File: src/rtl/fetch_pkg.sv
// Shared types and defaults for the instruction-fetch slice.
package fetch_pkg;

  typedef enum logic [1:0] {
    StBoot,
    StRun,
    StHalted
  } fetch_state_e;

  localparam logic [15:0] RESET_PC_DEFAULT    = 16'h0000;
  localparam logic [3:0]  HALT_OPCODE_DEFAULT = 4'hF;

  // One buffered fetch result: address and the word read from it.
  typedef struct packed {
    logic [15:0] pc;
    logic [15:0] instr;
  } fetch_entry_t;

endpackage

File: src/rtl/fetch_controller_if.sv
// Fetch-side bus: InstructionMem port, redirect input and decode handshake.
interface fetch_controller_if;
  logic        im_en;
  logic [15:0] im_pc;
  logic [15:0] im_instr;
  logic        redirect_valid;
  logic [15:0] redirect_pc;
  logic        instr_valid;
  logic [15:0] instr;
  logic [15:0] instr_pc;
  logic        id_ready;
  logic        halted;

  modport master (
    output im_en, im_pc, instr_valid, instr, instr_pc, halted,
    input  im_instr, redirect_valid, redirect_pc, id_ready
  );

  modport slave (
    input  im_en, im_pc, instr_valid, instr, instr_pc, halted,
    output im_instr, redirect_valid, redirect_pc, id_ready
  );
endinterface

File: src/rtl/fetch_buffer.sv
// Two-entry FIFO whose head entry is a register driven straight to decode.
module fetch_buffer
  import fetch_pkg::*;
(
  input  logic         clk,
  input  logic         rst_n,
  input  logic         push,
  input  fetch_entry_t push_data,
  input  logic         pop,
  input  logic         flush,
  output logic         valid,
  output fetch_entry_t head,
  output logic [1:0]   count
);

  fetch_entry_t head_q, head_d, tail_q, tail_d;
  logic [1:0]   count_q, count_d;

  // Next-state for head/tail/occupancy; flush wins over push and pop.
  always_comb begin
    head_d  = head_q;
    tail_d  = tail_q;
    count_d = count_q;
    if (flush) begin
      count_d = 2'd0;
    end else if (push && pop) begin
      if (count_q == 2'd2) begin
        head_d = tail_q;
        tail_d = push_data;
      end else begin
        head_d = push_data;
      end
    end else if (pop) begin
      head_d  = tail_q;
      count_d = count_q - 2'd1;
    end else if (push) begin
      if (count_q == 2'd0) begin
        head_d = push_data;
      end else begin
        tail_d = push_data;
      end
      count_d = count_q + 2'd1;
    end
  end

  // Storage registers.
  always_ff @(posedge clk or negedge rst_n) begin
    if (!rst_n) begin
      head_q  <= '0;
      tail_q  <= '0;
      count_q <= 2'd0;
    end else begin
      head_q  <= head_d;
      tail_q  <= tail_d;
      count_q <= count_d;
    end
  end

  assign valid = (count_q != 2'd0);
  assign head  = head_q;
  assign count = count_q;

endmodule

File: src/rtl/fetch_controller.sv
// Fetch sequencer: PC, boot/run/halt FSM, issue credit and response kill.
module fetch_controller
  import fetch_pkg::*;
#(
  parameter logic [15:0] RESET_PC    = RESET_PC_DEFAULT,
  parameter logic [3:0]  HALT_OPCODE = HALT_OPCODE_DEFAULT,
  parameter int unsigned IM_LATENCY  = 1
) (
  input logic               clk,
  input logic               rst_n,
  fetch_controller_if.master bus
);

  fetch_state_e state_q, state_d;
  logic [15:0]  pc_q, pc_d;
  logic [15:0]  inflight_pc_q;
  logic         inflight_q;

  logic         issue, pop, push, kill, push_halt;
  logic         buf_valid;
  logic [1:0]   count;
  logic [2:0]   credit;
  fetch_entry_t head, push_data;

  assign pop       = buf_valid & bus.id_ready;
  // A response is dropped on redirect, or once a HALT has stopped the stream.
  assign kill      = bus.redirect_valid | (state_q == StHalted);
  assign push      = inflight_q & ~kill;
  assign push_data = '{pc: inflight_pc_q, instr: bus.im_instr};
  assign push_halt = push & (bus.im_instr[15:12] == HALT_OPCODE);

  // Slots still claimed after this cycle's pop: buffered words plus the outstanding read.
  assign credit = {1'b0, count} - {2'b0, pop} + {2'b0, inflight_q};
  // Only single-cycle memory is supported; any other latency keeps fetch idle.
  assign issue  = (state_q == StRun) & ~bus.redirect_valid & (credit < 3'd2) &
                  (IM_LATENCY == 1);

  // Next state and next PC; redirect overrides everything.
  always_comb begin
    state_d = state_q;
    pc_d    = pc_q;
    unique case (state_q)
      StBoot:   state_d = StRun;
      StRun:    if (push_halt) state_d = StHalted;
      StHalted: state_d = StHalted;
      default:  state_d = StBoot;
    endcase
    if (issue) pc_d = pc_q + 16'd1;
    if (bus.redirect_valid) begin
      state_d = StRun;
      pc_d    = bus.redirect_pc;
    end
  end

  // PC, FSM and outstanding-read tracking.
  always_ff @(posedge clk or negedge rst_n) begin
    if (!rst_n) begin
      state_q       <= StBoot;
      pc_q          <= RESET_PC;
      inflight_q    <= 1'b0;
      inflight_pc_q <= 16'h0000;
    end else begin
      state_q    <= state_d;
      pc_q       <= pc_d;
      inflight_q <= issue;
      if (issue) inflight_pc_q <= pc_q;
    end
  end

  fetch_buffer u_buffer (
    .clk       (clk),
    .rst_n     (rst_n),
    .push      (push),
    .push_data (push_data),
    .pop       (pop),
    .flush     (bus.redirect_valid),
    .valid     (buf_valid),
    .head      (head),
    .count     (count)
  );

  assign bus.im_en       = issue;
  assign bus.im_pc       = pc_q;
  assign bus.instr_valid = buf_valid;
  assign bus.instr       = head.instr;
  assign bus.instr_pc    = head.pc;
  assign bus.halted      = (state_q == StHalted) & (count == 2'd0);

endmodule

File: src/flat_wrapper.sv
// flat-port wrapper written by rule: the top's interface ports become plain ports
module fetch_controller_flat import fetch_pkg::*;
#(
  parameter logic [15:0] RESET_PC    = RESET_PC_DEFAULT,
  parameter logic [3:0]  HALT_OPCODE = HALT_OPCODE_DEFAULT,
  parameter int unsigned IM_LATENCY  = 1
)
  (clk, rst_n, bus_im_en, bus_im_pc, bus_instr_valid, bus_instr, bus_instr_pc, bus_halted, bus_im_instr, bus_redirect_valid, bus_redirect_pc, bus_id_ready);
  fetch_controller_if bus_i ();
  input logic clk;
  input logic rst_n;
  output wire logic [$bits(bus_i.im_en)-1:0] bus_im_en;
  output wire logic [$bits(bus_i.im_pc)-1:0] bus_im_pc;
  output wire logic [$bits(bus_i.instr_valid)-1:0] bus_instr_valid;
  output wire logic [$bits(bus_i.instr)-1:0] bus_instr;
  output wire logic [$bits(bus_i.instr_pc)-1:0] bus_instr_pc;
  output wire logic [$bits(bus_i.halted)-1:0] bus_halted;
  input wire logic [$bits(bus_i.im_instr)-1:0] bus_im_instr;
  input wire logic [$bits(bus_i.redirect_valid)-1:0] bus_redirect_valid;
  input wire logic [$bits(bus_i.redirect_pc)-1:0] bus_redirect_pc;
  input wire logic [$bits(bus_i.id_ready)-1:0] bus_id_ready;
  assign bus_im_en = bus_i.im_en;
  assign bus_im_pc = bus_i.im_pc;
  assign bus_instr_valid = bus_i.instr_valid;
  assign bus_instr = bus_i.instr;
  assign bus_instr_pc = bus_i.instr_pc;
  assign bus_halted = bus_i.halted;
  assign bus_i.im_instr = bus_im_instr;
  assign bus_i.redirect_valid = bus_redirect_valid;
  assign bus_i.redirect_pc = bus_redirect_pc;
  assign bus_i.id_ready = bus_id_ready;
  fetch_controller #(.RESET_PC(RESET_PC), .HALT_OPCODE(HALT_OPCODE), .IM_LATENCY(IM_LATENCY)) u_core (.clk(clk), .rst_n(rst_n), .bus(bus_i));
endmodule
File: config.mk
export PLATFORM = ihp-sg13g2
export DESIGN_NAME = fetch_controller_flat
export DESIGN_NICKNAME = d
export VERILOG_FILES = /design/src/rtl/fetch_pkg.sv /design/src/rtl/fetch_controller_if.sv /design/src/rtl/fetch_buffer.sv /design/src/rtl/fetch_controller.sv /design/src/flat_wrapper.sv
export SDC_FILE = /design/constraint.sdc
export NUM_CORES = 1
export LEC_CHECK = 0
export ABC_AREA = 1
export BUFFER_PORTS_ARGS = -buffer_cell sg13g2_buf_2
export CORE_UTILIZATION = 50
export CTS_CLUSTER_DIAMETER = 60
export DETAILED_ROUTE_END_ITERATION = 8
export PLACE_DENSITY = 0.74
export RECOVER_POWER = 50
export SLEW_MARGIN = 20
export SYNTH_ARGS = -nofsm -noshare
export SYNTH_HDL_FRONTEND = slang
export SYNTH_SLANG_ARGS = --single-unit
File: constraint.sdc
create_clock -name clk -period 3.8 [get_ports clk]
set_input_delay 0.57 -clock clk [delete_from_list [all_inputs] [get_ports clk]]
set_output_delay 0.57 -clock clk [all_outputs]
set_load 0.02 [all_outputs]
==> impl_metrics.csv, run 1 <==
group,metric,value,unit
outcome,status,"finished with violations",
outcome,violations,"fanout limit",
clock_tree,clock_sinks,101,
drt,vias,3733,
sta,tightest_slew,379,ps
drt,ant_nets,0,
final_layout,synthToLayoutAreaGrowth,16.3,%
worst_hold_path,min_path_type,"reg -> reg",
sta,slew_headroom,0.849,
clock_tree,cts_setup_buffers,0,
global_route,grt_pass1_vias,3947,
synth,ys_ff_latch,101,
clock_tree,cts_buffer_depth,2,
clock_tree,cts_buffers,17,
clock_tree,cts_tree,"built",
synth,synth.net_count,514,
setup_path,critPathTopFamily,"buffers and inverters",
drt,first_iter_violations,176,
setup_path,crit_path_start_kind,"input pin",
synth,synthTopCellsByCount,"o21ai_1, dfrbpq_1, nor2_1, nand2_1, inv_1",
final_layout,fin_util,0.601,
placed_design,placed_cell_area,9210,sq um
worst_hold_path,min_to,"u_core.state_q[1]",
final_layout,fin_cells,616,
synth,avgSynthCellArea,17.3,sq um
final_layout,fillers,863,
die,fp-row-count,33,
placed_design,gp_congestion,0.526,
sta,drv_fanout,1,
worst_hold_path,holdPathStages,1,
sta,rsz0062_at_grt,"no",
setup_path,cp_cell_sequence,"buf_1 > nor3_1 > inv_1 > nor2_1 > nand2_1 > inv_1 > buf_2",
synth,ys_warn_count,1,
die,die_x,164,um
pwr,power_leakage,448,nW
drt,wl_per_cell,24.3,um
die,die_h,164,um
setup_path,rrSetupSlack,2020,ps
global_route,grt_first_pass_wirelength,24300,um
sta,finalCritPeriodShare,0.525,
final_layout,drive_above_1_share,0.127,
sta,setup_viol,0,
drt,wirelength,15000,um
setup_path,critical_path.max_fanout,7,
setup_path,r2r-end,"u_core.bus.im_pc[14]",
clock_tree,ctsHoldBuffers,0,
synth,synth_largest_area_cell,"dfrbpq_1",
synth,synth.most_common_cell,"o21ai_1",
setup_path,arrival,1420,ps
setup_path,reg2regPathDepth,10,
pwr,vdd_drop_max,0.00429,V
setup_path,setup.worst_path.end_class,"output pin",
global_route,grt_util_all_layers,0.0789,
setup_path,crit_path_frequent_cell,"inv_1",
worst_hold_path,hp-start,"u_core.state_q[0]",
pwr,total_power,3.43,mW
synth,ys_top_cells_by_area,"dfrbpq_1, o21ai_1, nor2_1",
global_route,antenna_found_initial,0,
sta,timing.fmax,501,MHz
final_layout,nets,643,
die,dieArea,26700,sq um
job,drv_cap,0,
setup_path,crit_type,"in -> out",
placed_design,dpl.cell_count,588,
setup_path,r2r_start,"u_core.bus.im_pc[1]",
synth,yosysUniqueCellTypes,22,
clock_tree,cts_resized,0,
drt,avgViaCountPerCell,6.06,
setup_path,cp_slowest_cell,"nor3_1",
die,tap_cells,0,
synth,syn_inst,478,
setup_path,crit_required,3230,ps
setup_path,max_stage_delay,170,ps
final_layout,num_antenna_cells,0,
clock_tree,clockRootBuffer,"buf_4",
synth,netlist_area,8260,sq um
sta,hold_viol_final,0,
setup_path,path_depth,7,
synth,ys.flop_type,"dfrbpq_1",
clock_tree,htreeDepth,4,
die,io_pins,87,
clock_tree,cts.reportedPaths.clkPinSlew,40,ps
sta,skew,7.57,ps
final_layout,fin_area,9610,sq um
placed_design,port_buffers,86,
global_route,grt_max_degree,17,
synth,yosysTopAreaCellShare,0.599,
clock_tree,clk_latency,340,ps
drt,drt-pass1-iter-count,5,
sta,tns,0,ps
placed_design,post-dp-hpwl,11700,um
global_route,grt_overflow,0,
pwr,p_per_area,357,nW/um^2
sta,min_period,1990,ps
sta,drv_slew,0,
drt,remaining_drc_errors,0,
setup_path,crit_buf_inv,4,
synth,synth-seq-area-share,0.599,
die,core-area,16000,sq um
die,start_util,0.517,
==> sequential cells by signal, indices dropped and copies added, names as in the netlist <==
name / count
u_core.inflight_q: 1
u_core.u_buffer.head: 32
u_core.u_buffer.count: 2
u_core.u_buffer.tail_q: 32
u_core.inflight_pc_q: 16
u_core.state_q: 2
u_core.bus.im_pc: 16
==> metal layers <==
| layer | share of wire | track usage | vias to the layer above | routed length (um) |
|---|---|---|---|---|
| Metal1 | - | - | 1963 | - |
| Metal3 | 0.47 | 0.132 | 68 | 7100 |
| Metal4 | 0.019 | 0 | 4 | 289 |
| Metal5 | 0.00094 | 0 | - | 14 |
| Metal2 | 0.51 | 0.189 | 1698 | 7560 |
==> area by class of cell <==
cell class	count	area, sq um	area share
repair buffers	138	1100	0.115
multi-input cells	314	2920	0.303
clock inverters	11	59.9	0.00623
flip-flops and latches	101	4950	0.515
inverters	35	192	0.0200
clock buffers	17	392	0.0408
==> kinds of logic (layout without fill, tap and decap cells) <==
| family | Yosys count | in the layout | share of synthesized area |
|---|---|---|---|
| XOR/XNOR | 2 | 2 | 0.00351 |
| flip-flops | 101 | 101 | 0.599 |
| AO/OA/AOI/OAI | 139 | 139 | 0.155 |
| buffers and inverters | 63 | 201 | 0.0481 |
| AND/OR/NAND/NOR | 150 | 150 | 0.143 |
| multiplexers | 23 | 23 | 0.0505 |
==> report_power, final <==
group | switching (mW) | total, mW | internal (mW)
Clock | 0.259 | 0.586 | 0.327
Sequential | 0.156 | 2.16 | 2.00
Combinational | 0.425 | 0.689 | 0.264
Total | 0.840 | 3.43 | 2.59
==> worst register-to-register path, stage by stage (launching register included) <==
cell      delay, ps
dfrbpq_1        230
nand2_2         100
nor3_2          160
nand4_1         310
nor3_2          190
nand3_1         220
nor3_2          190
nand2_1         100
nand2_1          50
nand3_1          70
nand2_1          40
==> how the worst max path moves through the flow <==
stage                             startpoint                       end  slack (ps)
after floorplan           bus_redirect_valid                 bus_im_en        2010
after global placement          bus_id_ready  u_core.u_buffer.head[13]        1870
after detailed placement        bus_id_ready  u_core.u_buffer.head[13]        1840
after CTS                 bus_redirect_valid                 bus_im_en        1840
after global routing      bus_redirect_valid                 bus_im_en        1680
final                     bus_redirect_valid                 bus_im_en        1810
==> cell usage in the layout (no fill, tap or decap) <==
cell and instances:
a21oi_1 18, nand2_1 56, inv_2 1, dfrbpq_1 101
xnor2_1 2, nand3b_1 1, nand2_2 1, nand2b_1 4
nor3_1 2, a21o_1 1, buf_1 82, nor4_1 2
nand3_1 18, a22oi_1 11, o21ai_1 109, mux2_1 23
nor3_2 3, buf_8 16, buf_4 1, nand4_1 2
nor2b_1 1, buf_2 56, nor2_1 60, inv_1 45
==> stage by stage <==
step                      setup WS [ps]  hold slack, ps
after global routing               1680             297
final                              1810             290
after floorplan                    2010             262
after global placement             1870             277
after detailed placement           1840             281
after CTS                          1840             292
(Power assumes the default switching activity.)
==> run 2: changes to the inputs <==
PLACE_DENSITY = 0.77   (was 0.74)
clock period = 1.8 ns   (was 3.8 ns; I/O delays follow)
==> run 2 against run 1 <==
Against the previous run:
- clock skew fell by 2.3 ps
- routed wire length rose by 0.13%
- the flow still finishes with violations (fanout limit)
- combinational power rose by 120%
- flip-flop and latch count is the same
- design area grew 0.92%
- die area unchanged
- final cell count up 1.6%
- largest power group unchanged
- core utilization is 0.56 points higher
- register-to-register slack worse by 1800 ps
- clock power rose by 110%
- via count decreased by 0.40%
- hold slack lost 160 ps
==> impl_metrics.csv, run 2 (synthesized netlist as in run 1, its figures left out) <==
group,metric,value,unit
outcome,status,"finished with violations",
outcome,violations,"fanout limit",
drt,wl_per_cell,23.9,um
clock_tree,cts_buffers,17,
final_layout,final_common_cell,"o21ai_1",
drt,ant_nets,0,
global_route,grt_overflow,0,
sta,min_period,1580,ps
worst_hold_path,min_to,"u_core.bus.im_pc[0]",
sta,setup_viol,0,
die,die_x,164,um
clock_tree,cts_tree,"built",
final_layout,drive_above_1_share,0.139,
final_layout,final_cell_mix,"o21ai_1, dfrbpq_1, buf_1",
worst_hold_path,min_path_type,"in -> reg",
final_layout,nets,653,
clock_tree,htreeDepth,4,
setup_path,crit_required,2020,ps
final_layout,fin_util,0.607,
drt,wirelength,15000,um
die,dieArea,26700,sq um
setup_path,rrSetupSlack,220,ps
setup_path,setup.worst_path.end_class,"register",
clock_tree,clock_sinks,101,
sta,drv_slew,0,
pwr,power_leakage,450,nW
global_route,grt_pass1_vias,3930,
drt,avgViaCountPerCell,5.94,
global_route,grt_util_all_layers,0.0784,
job,drv_cap,0,
placed_design,gp_congestion,0.526,
sta,finalCritPeriodShare,0.880,
clock_tree,cts_setup_buffers,0,
global_route,grt_max_degree,17,
sta,tns,0,ps
die,core-area,16000,sq um
sta,rsz0062_at_grt,"no",
sta,slew_headroom,0.850,
placed_design,post-dp-hpwl,12000,um
clock_tree,clk_latency,330,ps
clock_tree,clockRootBuffer,"buf_4",
final_layout,multi_input_area,2920,sq um
global_route,antenna_found_initial,0,
die,tap_cells,0,
clock_tree,cts_resized,0,
sta,tightest_slew,375,ps
drt,first_iter_violations,218,
setup_path,crit_type,"reg -> reg",
global_route,grt_first_pass_wirelength,24500,um
die,io_pins,87,
setup_path,reg2regPathDepth,9,
final_layout,regArea,4950,sq um
sta,timing.fmax,631,MHz
final_layout,num_antenna_cells,0,
clock_tree,ctsHoldBuffers,0,
final_layout,synthToLayoutAreaGrowth,17.4,%
drt,vias,3718,
placed_design,port_buffers,86,
setup_path,arrival,1800,ps
die,start_util,0.517,
clock_tree,cts.reportedPaths.clkPinSlew,40,ps
die,fp-row-count,33,
setup_path,r2r_start,"u_core.bus.im_pc[1]",
setup_path,r2r-end,"u_core.bus.im_pc[14]",
final_layout,fillers,832,
drt,remaining_drc_errors,0,
worst_hold_path,hp-start,"bus_redirect_pc[0]",
pwr,p_per_area,751,nW/um^2
sta,skew,5.24,ps
worst_hold_path,holdPathStages,2,
sta,drv_fanout,1,
setup_path,critical_path.max_fanout,5,
die,die_h,164,um
pwr,vdd_drop_max,0.00668,V
sta,hold_viol_final,0,
setup_path,crit_path_start_kind,"register",
sta,fin_hold_ws,128,ps
drt,drt-pass1-iter-count,4,
clock_tree,cts_buffer_depth,2,
-- run 2: worst max-delay path, cell delays in order (launching register included) --
cell and delay, ps:
dfrbpq_1 240, nand2_2 100, nor3_2 130, nand4_1 190, nor3_2 160, nand3_1 200
nor3_2 170, nand3_1 140, nand3_1 80, nand2_1 50
-- run 2: worst max path at each step --
| stage | cells past startpoint | startpoint | to | slack (ps) |
|---|---|---|---|---|
| floorplan | 10 | u_core.bus.im_pc[1] | u_core.bus.im_pc[14] | 340 |
| global placement | 10 | u_core.bus.im_pc[1] | u_core.bus.im_pc[14] | 250 |
| detailed placement | 10 | bus_redirect_valid | u_core.bus.im_pc[12] | 250 |
| CTS | 9 | u_core.bus.im_pc[1] | u_core.bus.im_pc[14] | 220 |
| global route | 7 | u_core.state_q[0] | bus_im_en | 50 |
| finish | 9 | u_core.bus.im_pc[1] | u_core.bus.im_pc[14] | 220 |
-- run 2: per-layer routing --
layer	wire length, um	up-vias	track usage
Metal1	-	1981	-
Metal2	7810	1686	0.186
Metal3	7020	51	0.132
Metal4	157	0	0.00103
Metal5	0	-	0
-- run 2: final cells by class --
class	count	share of cell area
multi-input combinational	314	0.301
clock inverter	11	0.00617
clock buffer	17	0.0404
sequential	101	0.510
inverter	35	0.0198
timing repair buffer	148	0.123
-- run 2: stage by stage --
step                area (sq um)  cells  setup WS [ps]  power [mW]
finish                      9700    626            215        7.28
global placement            9300    598            252        6.08
CTS                         9760    626            219        7.38
floorplan                   8260    478            342        5.45
detailed placement          9300    598            246        6.15
global route                9700    626           49.5        7.64
-- run 2: power breakdown --
group	internal [mW]	total (mW)	switching [mW]
clock network	0.689	1.23	0.543
registers	4.23	4.56	0.329
logic	0.576	1.49	0.915
total	5.50	7.28	1.79
==> run 3: changes to the inputs <==
BUFFER_PORTS_ARGS = default   (was -buffer_cell sg13g2_buf_2)
DONT_BUFFER_PORTS = 1   (was default)
PLACE_DENSITY = 0.71   (was 0.77)
==> run 3 against run 2 <==
Against the previous run:
- largest power group unchanged
- clock skew shrank 2.7 ps
- die area is the same
- highest routed layer unchanged
- the flow still finishes with violations (fanout limit)
- critical path type unchanged
- design area shrank 8.8%
- critical endpoint is now u_core.bus.im_pc[15]
- routed wire length shrank 3.3%
- flip-flop and latch count is the same
==> impl_metrics.csv, run 3 (synthesized netlist as in run 1, its figures left out) <==
group,metric,value,unit
final_layout,final_cell_mix,"o21ai_1, dfrbpq_1, nor2_1",
global_route,grt_first_pass_wirelength,23200,um
drt,vias,3348,
clock_tree,ctsHoldBuffers,0,
drt,remaining_drc_errors,0,
sta,rsz0062_at_grt,"no",
placed_design,post-dp-hpwl,10400,um
die,die_x,164,um
setup_path,cp-endpoint,"u_core.bus.im_pc[15]",
setup_path,reg2regPathDepth,9,
worst_hold_path,min_path_type,"in -> async",
setup_path,rrSetupSlack,230,ps
setup_path,arrival,1780,ps
outcome,status,"finished with violations",
drt,wl_metal3,7010,um
final_layout,final_common_cell,"o21ai_1",
clock_tree,clockRootBuffer,"buf_4",
final_layout,num_antenna_cells,0,
outcome,violations,"fanout limit",
setup_path,critPathTopFamily,"simple AND/OR/NAND/NOR gates",
global_route,grt_pass1_vias,3553,
die,dieArea,26700,sq um
sta,tightest_slew,371,ps
drt,wl_per_cell,27.9,um
drt,first_iter_violations,171,
sta,hold_viol_final,0,
setup_path,path_depth,9,
die,start_util,0.517,
setup_path,crit_start,"u_core.bus.im_pc[0]",
clock_tree,htreeDepth,4,
drt,drt-pass1-iter-count,4,
sta,finalCritPeriodShare,0.874,
sta,timing.fmax,636,MHz
global_route,grt_use_metal4,0,
drt,metal2Wirelength,7340,um
clock_tree,cts_setup_buffers,0,
clock_tree,cts_resized,0,
setup_path,crit_path_start_kind,"register",
drt,wl_metal4,141,um
global_route,antenna_found_initial,0,
clock_tree,cts_buffers,17,
setup_path,cp_cell_sequence,"nand2_2 > nor3_2 > nand4_1 > nor3_2 > nand3_1 > nor3_2 > nand3_1 > nand2_1 > nand3_1",
clock_tree,clk_latency,330,ps
sta,drv_slew,0,
final_layout,nets,546,
setup_path,r2r-end,"u_core.bus.im_pc[15]",
sta,skew,2.54,ps
sta,slew_headroom,0.852,
pwr,power_leakage,496,nW
pwr,vdd_drop_max,0.00370,V
sta,setup_viol,0,
clock_tree,cts_buffer_depth,2,
global_route,grt_use_metal2,0.178,
sta,tns,0,ps
die,fp-row-count,33,
global_route,grt_util_all_layers,0.0754,
sta,min_period,1570,ps
global_route,grtUsagemetal3,0.128,
drt,wirelength,14500,um
die,die_h,164,um
global_route,grt_max_degree,102,
pwr,p_per_area,794,nW/um^2
clock_tree,cts.reportedPaths.clkPinSlew,40,ps
final_layout,fin_util,0.553,
placed_design,gp_congestion,0.518,
drt,ant_nets,0,
final_layout,drive_above_1_share,0.0559,
sta,drv_fanout,1,
setup_path,cp_slowest_cell,"dfrbpq_1",
clock_tree,clock_sinks,101,
global_route,top_usage_layer,"Metal2",
setup_path,crit_buf_inv,0,
final_layout,synthToLayoutAreaGrowth,7.05,%
setup_path,max_stage_delay,260,ps
setup_path,crit_type,"reg -> reg",
job,drv_cap,0,
clock_tree,cts_tree,"built",
die,core-area,16000,sq um
setup_path,critical_path.max_fanout,4,
global_route,grt_overflow,0,
placed_design,port_buffers,0,
die,io_pins,87,
drt,avgViaCountPerCell,6.45,
setup_path,r2r_start,"u_core.bus.im_pc[0]",
die,tap_cells,0,
setup_path,crit_required,2010,ps
setup_path,setup.worst_path.end_class,"register",
## run 3: cell types whose count changed in the layout (fill, tap and decap cells not counted), sizes merged
cell / before / now
buf: 165 / 58
## run 3: final cells by class
| type | count | area (sq um) |
|---|---|---|
| repair buffers | 41 | 336 |
| flip-flops and latches | 101 | 4950 |
| clock inverters | 11 | 59.9 |
| fillers | 853 | 7140 |
| clock buffers | 17 | 392 |
| inverters | 35 | 192 |
| multi-input cells | 314 | 2920 |
## run 3: worst min path at each step
stage	slack [ps]	start	endpoint	cells after the start
2_1_floorplan	260	u_core.state_q[0]	u_core.state_q[1]	1
3_3_place_gp	270	u_core.state_q[0]	u_core.state_q[1]	1
3_5_place_dp	280	u_core.state_q[0]	u_core.state_q[1]	1
4_1_cts	50	bus_im_instr[7]	u_core.u_buffer.tail_q[7]	1
5_1_grt	40	bus_redirect_pc[0]	u_core.bus.im_pc[0]	1
6_report	40	rst_n	u_core.bus.im_pc[1]	0
## run 3: per-layer routing
layer | vias to the layer above | share of wire
Metal4 | 0 | 0.0097
Metal2 | 1543 | 0.51
Metal3 | 44 | 0.48
Metal1 | 1761 | -
Metal5 | - | 0
## run 3: report_power, final
| part | switching (mW) | internal, mW |
|---|---|---|
| clock network | 0.557 | 0.689 |
| logic | 0.531 | 0.400 |
| registers | 0.607 | 4.24 |
| total | 1.69 | 5.32 |
## run 3: metrics by stage
step | total power, mW | std cells | area, sq um | hold WS [ps] | setup slack [ps]
detailed placement | 5.82 | 489 | 8380 | 275 | 213
floorplan | 5.45 | 478 | 8260 | 262 | 342
global placement | 5.76 | 489 | 8380 | 275 | 293
CTS | 7.07 | 517 | 8830 | 52.7 | 184
finish | 7.02 | 519 | 8840 | 43.9 | 227
global route | 7.36 | 519 | 8840 | 35.9 | 42.7
